**config.mk**
```make
export PLATFORM = ihp-sg13g2
export DESIGN_NAME = alu
export DESIGN_NICKNAME = d
export VERILOG_FILES = /design/src/rtl/alu.sv
export SDC_FILE = /design/constraint.sdc
export NUM_CORES = 2
export LEC_CHECK = 0
export ABC_AREA = 1
export BUFFER_PORTS_ARGS = -buffer_cell sg13g2_buf_2
export CELL_PAD_IN_SITES_DETAIL_PLACEMENT = 1
export CELL_PAD_IN_SITES_GLOBAL_PLACEMENT = 1
export CORE_MARGIN = 30
export CORE_UTILIZATION = 30
export CTS_BUF_LIST = sg13g2_buf_4 sg13g2_buf_8 sg13g2_buf_16
export DETAILED_ROUTE_END_ITERATION = 10
export PLACE_DENSITY = 0.6
export RECOVER_POWER = 50
export SYNTH_ARGS = -nofsm -noshare
export SYNTH_HDL_FRONTEND = slang
export SYNTH_SLANG_ARGS = --single-unit
export TNS_END_PERCENT = 20
```
**constraint.sdc**
```tcl
create_clock -name clock -period 5.1 [get_ports clock]
set_input_delay 1.275 -clock clock [delete_from_list [all_inputs] [get_ports clock]]
set_output_delay 1.275 -clock clock [all_outputs]
set_load 0.02 [all_outputs]
```
**src/rtl/alu.sv**
```systemverilog
// Four-deep pipelined ALU: logic, shift, add/sub and split 36x36 multiply.
// Every opcode uses the same latency, so R and op_out stay aligned.
module alu #(
  parameter int WORD_WIDTH   = 36,
  parameter int OPCODE_WIDTH = 4
) (
  input  logic                    clock,
  input  logic                    reset_n,
  input  logic                    half_clock,
  input  logic [OPCODE_WIDTH-1:0] op_in,
  input  logic [WORD_WIDTH-1:0]   A,
  input  logic [WORD_WIDTH-1:0]   B,
  output logic [WORD_WIDTH-1:0]   R,
  output logic [OPCODE_WIDTH-1:0] op_out
);

  localparam int W  = WORD_WIDTH;
  localparam int OW = OPCODE_WIDTH;
  localparam int PW = 2 * W;
  localparam int HW = W / 2;
  localparam int LW = W - HW;

  localparam logic [OW-1:0] OP_XOR = OW'(0);
  localparam logic [OW-1:0] OP_AND = OW'(1);
  localparam logic [OW-1:0] OP_OR  = OW'(2);
  localparam logic [OW-1:0] OP_SRL = OW'(3);
  localparam logic [OW-1:0] OP_SRA = OW'(4);
  localparam logic [OW-1:0] OP_ADD = OW'(5);
  localparam logic [OW-1:0] OP_SUB = OW'(6);
  localparam logic [OW-1:0] OP_YES = OW'(7);
  localparam logic [OW-1:0] OP_MLO = OW'(8);
  localparam logic [OW-1:0] OP_MHI = OW'(9);

  typedef struct packed {
    logic [OW-1:0] op;
    logic [W-1:0]  a;
    logic [W-1:0]  b;
  } s1_t;

  typedef struct packed {
    logic [OW-1:0]   op;
    logic [W-1:0]    res;
    logic [HW+W-1:0] plo;
    logic [LW+W-1:0] phi;
  } s2_t;

  typedef struct packed {
    logic [OW-1:0] op;
    logic [W-1:0]  res;
    logic [PW-1:0] prod;
  } s3_t;

  typedef struct packed {
    logic [OW-1:0] op;
    logic [W-1:0]  res;
  } s4_t;

  s1_t s1_q;
  s2_t s2_d, s2_q;
  s3_t s3_d, s3_q;
  s4_t s4_d, s4_q;

  // Phase flag is not needed: every stage advances on every edge.
  logic unused_half_clock;
  assign unused_half_clock = half_clock;

  always_comb begin
    s2_d     = '0;
    s2_d.op  = s1_q.op;
    s2_d.plo = (HW + W)'(s1_q.a[HW-1:0]) * (HW + W)'(s1_q.b);
    s2_d.phi = (LW + W)'(s1_q.a[W-1:HW]) * (LW + W)'(s1_q.b);
    unique case (1'b1)
      (s1_q.op == OP_XOR): s2_d.res = s1_q.a ^ s1_q.b;
      (s1_q.op == OP_AND): s2_d.res = s1_q.a & s1_q.b;
      (s1_q.op == OP_OR):  s2_d.res = s1_q.a | s1_q.b;
      (s1_q.op == OP_SRL): s2_d.res = {1'b0, s1_q.a[W-1:1]};
      (s1_q.op == OP_SRA): s2_d.res = {s1_q.a[W-1], s1_q.a[W-1:1]};
      (s1_q.op == OP_ADD): s2_d.res = s1_q.a + s1_q.b;
      (s1_q.op == OP_SUB): s2_d.res = s1_q.a - s1_q.b;
      (s1_q.op == OP_YES): s2_d.res = s1_q.a;
      default:             s2_d.res = '0;
    endcase
  end

  always_comb begin
    s3_d      = '0;
    s3_d.op   = s2_q.op;
    s3_d.res  = s2_q.res;
    s3_d.prod = PW'(s2_q.plo) + (PW'(s2_q.phi) << HW);
  end

  always_comb begin
    s4_d    = '0;
    s4_d.op = s3_q.op;
    unique case (1'b1)
      (s3_q.op == OP_MLO): s4_d.res = s3_q.prod[W-1:0];
      (s3_q.op == OP_MHI): s4_d.res = s3_q.prod[PW-1:W];
      default:             s4_d.res = s3_q.res;
    endcase
  end

  always_ff @(posedge clock or negedge reset_n) begin
    if (!reset_n) begin
      s1_q   <= '0;
      s2_q   <= '0;
      s3_q   <= '0;
      s4_q   <= '0;
      R      <= '0;
      op_out <= '0;
    end else begin
      s1_q   <= '{op: op_in, a: A, b: B};
      s2_q   <= s2_d;
      s3_q   <= s3_d;
      s4_q   <= s4_d;
      R      <= s4_q.res;
      op_out <= s4_q.op;
    end
  end

endmodule

```
==> out/qor.yml <==
global_routing:
  grt_pass1_vias: 63100
  busiest_layer: "Metal2"
  grt_pass1_wl_microns: 448000
  metal3_usage_pct: 12.6
  grt_max_degree: 9
  overflow: 0
  grtUsagemetal2_pct: 19.9
  antenna_found_initial: 3
  use_metal4_pct: 0.186
  grtUsageTotal_pct: 8.00
die:
  pin_count: 119
  start_util_pct: 30.0
  taps: 0
  die_h_microns: 684
  die_x_microns: 684
  fp.dieArea_sq_mm: 0.468
  coreArea_sq_mm: 0.389
  rows: 165
cts:
  htreeDepth: 3
  clk_pin_slew_worst_paths_ps: 30
  cts_sinks: 416
  cts_tree: "built"
  cts_buffers: 62
  root_buffer: "buf_16"
  postCtsHoldBufs: 0
  insertion_delay_ps: 350
  cts_buffer_depth: 3
cells_and_area:
  final_area_sq_mm: 0.120
  drive_gt1_share_pct: 7.30
  fin_nets: 10700
  nFillCells: 30300
  areaGrowthSynthToFinish_pct: 2.73
worst_setup_path:
  timing.critical_path.mode_cell: "nand2_2"
  cp.arrival_ps: 4830
  critPathRequiredTime_ps: 5300
  end_kind: "flop"
  cpMaxStageDelayCell: "dfrbpq_2"
  critical_path_class: "flop to flop"
  max_stage_delay_ps: 290
  critical_path.max_fanout: 8
  timing.reg2reg.setup_slack_ps: 470
  crit_path_start_kind: "flop"
route:
  drt-pass1-iter-count: 5
  routed_wl_microns: 299000
  drt-initial-drc-count: 2716
  wl_metal3_microns: 127000
  via_count: 61400
  drcViolationCount: 0
  wl_metal2_microns: 164000
  wl_metal4_microns: 8260
  wl_per_cell_microns: 28.1
  vias_per_cell: 5.76
  ant_nets: 0
timing:
  worst_slew_pin_slew_ps: 599
  period_share_pct: 90.8
  maxSlewViolCount: 0
  fin_skew_ps: 38.7
  hold_viol: 0
  drv_fanout: 1
  min_period_ps: 4630
  maxSlewHeadroom_pct: 76.1
  setup_violations: 0
  fmax_mhz: 216
synthesis:
  ys_seq_area_share_pct: 17.4
  synth-main-ff-cell: "dfrbpq_1"
  yosys_warnings: 1
  synth.cell_area_sq_mm: 0.117
  syn_nets: 10300
  avgSynthCellArea_sq_um: 11.4
  synth_cell_types: 36
  ys_seq_elements: 416
  synth_cells: 10200
placed_design:
  globalplace.congestion: 0.478
  place_hpwl_microns: 264000
  dpl_cell_area_sq_mm: 0.116
  portBuffers: 117
outcome:
  status: "finished, violations left"
  violations: "max-fanout violations"
job:
  max_cap_viol_count: 0
hold_path:
  hold_class: "flop to flop"
## cell type report
type	instances	area [sq um]	share of cell area [%]
flip-flops and latches	416	20400	17.0
clock inverters	2	21.8	0.0181
clock buffers	65	2950	2.46
inverters	1077	5930	4.94
repair buffers	827	6900	5.75
multi-input cells	8259	83700	69.7
diodes	15	81.6	0.0680
## registers in the layout, summed over array words and instances (netlist names)
name / cells
R: 36
op_out: 4
s3_q: 112
s1_q: 76
s4_q: 40
s2_q: 148
## critical path: cells and delay by family (launching register included)
kind | cells | cell delay (ps)
simple gates | 31 | 2270
xor+xnor | 10 | 1510
flops | 1 | 290
compound gates | 2 | 260
buf+inv | 1 | 190
## logic make-up after synthesis
| family | share of synthesized area, % |
|---|---|
| XOR/XNOR | 27.8 |
| buffers and inverters | 10.9 |
| AO/OA/AOI/OAI | 11.3 |
| flip-flops | 17.4 |
| AND/OR/NAND/NOR | 32.5 |
## per-stage QoR
stage	hold slack (ps)	TNS (ps)	setup slack, ps	std cells	utilization, %
floorplan	184	0	1210	10200	-
global placement	184	0	201	10500	29.9
detailed placement	185	0	138	10500	29.9
CTS	180	0	78.5	10600	30.7
global route	154	-26.2	-16.5	10600	30.8
finish	181	0	468	10700	30.9
## layer usage
layer,vias up,share of wire (%)
Metal3,924,42
Metal4,4,2.8
Metal5,-,0.0057
Metal1,32500,-
Metal2,27900,55
## timing repair
action                     in CTS  in global routing
setup buffers                   0                 46
setup endpoints to repair       0                 38
gates resized for setup         0                 78
## cells in the mapped netlist, types with 174 or more instances
master    count  share of area [%]
and2_1      250                1.9
nand2_1    2149                 13
nand3_1     302                2.3
inv_1      1047                4.9
o21ai_1     320                2.5
xnor2_1    1053                 13
nor2_1      835                5.2
dfrbpq_1    416                 17
nand2_2     285                2.7
nor2b_1     291                2.3
a21oi_1     709                5.5
xor2_1     1188                 15
buf_1       174                1.1
a21o_1      203                2.2
nand2b_1    364                2.8
## path summary, 6_finish.rpt
path / to / cells after the start / startpoint
min: R[22] / 0 / s4_q[22]
max: s2_q[103] / 44 / s1_q[7]
max reg2reg: s2_q[103] / 44 / s1_q[7]
min reg2reg: R[22] / 0 / s4_q[22]
max in group asynchronous: s2_q[118] / 7 / reset_n
min in group asynchronous: s4_q[23] / 2 / reset_n
## cells in the final DEF (no fill, tap or decap), types with 27 or more instances in the layout
master,count
nor2_2,41
inv_1,1047
nor2_1,835
xnor2_1,1053
nand2b_1,363
o21ai_1,320
or2_1,32
dfrbpq_2,27
buf_1,566
inv_2,28
dfrbpq_1,389
buf_4,30
and2_1,250
buf_16,65
nand4_1,33
a21o_1,203
xor2_1,1188
nand2_2,288
buf_2,213
nand3_1,302
nand2_1,2146
nor2b_1,291
a21oi_1,707
a22oi_1,89
Power is not shown: default switching activity piles up to over one toggle a cycle in this logic, so the estimate is an artifact.
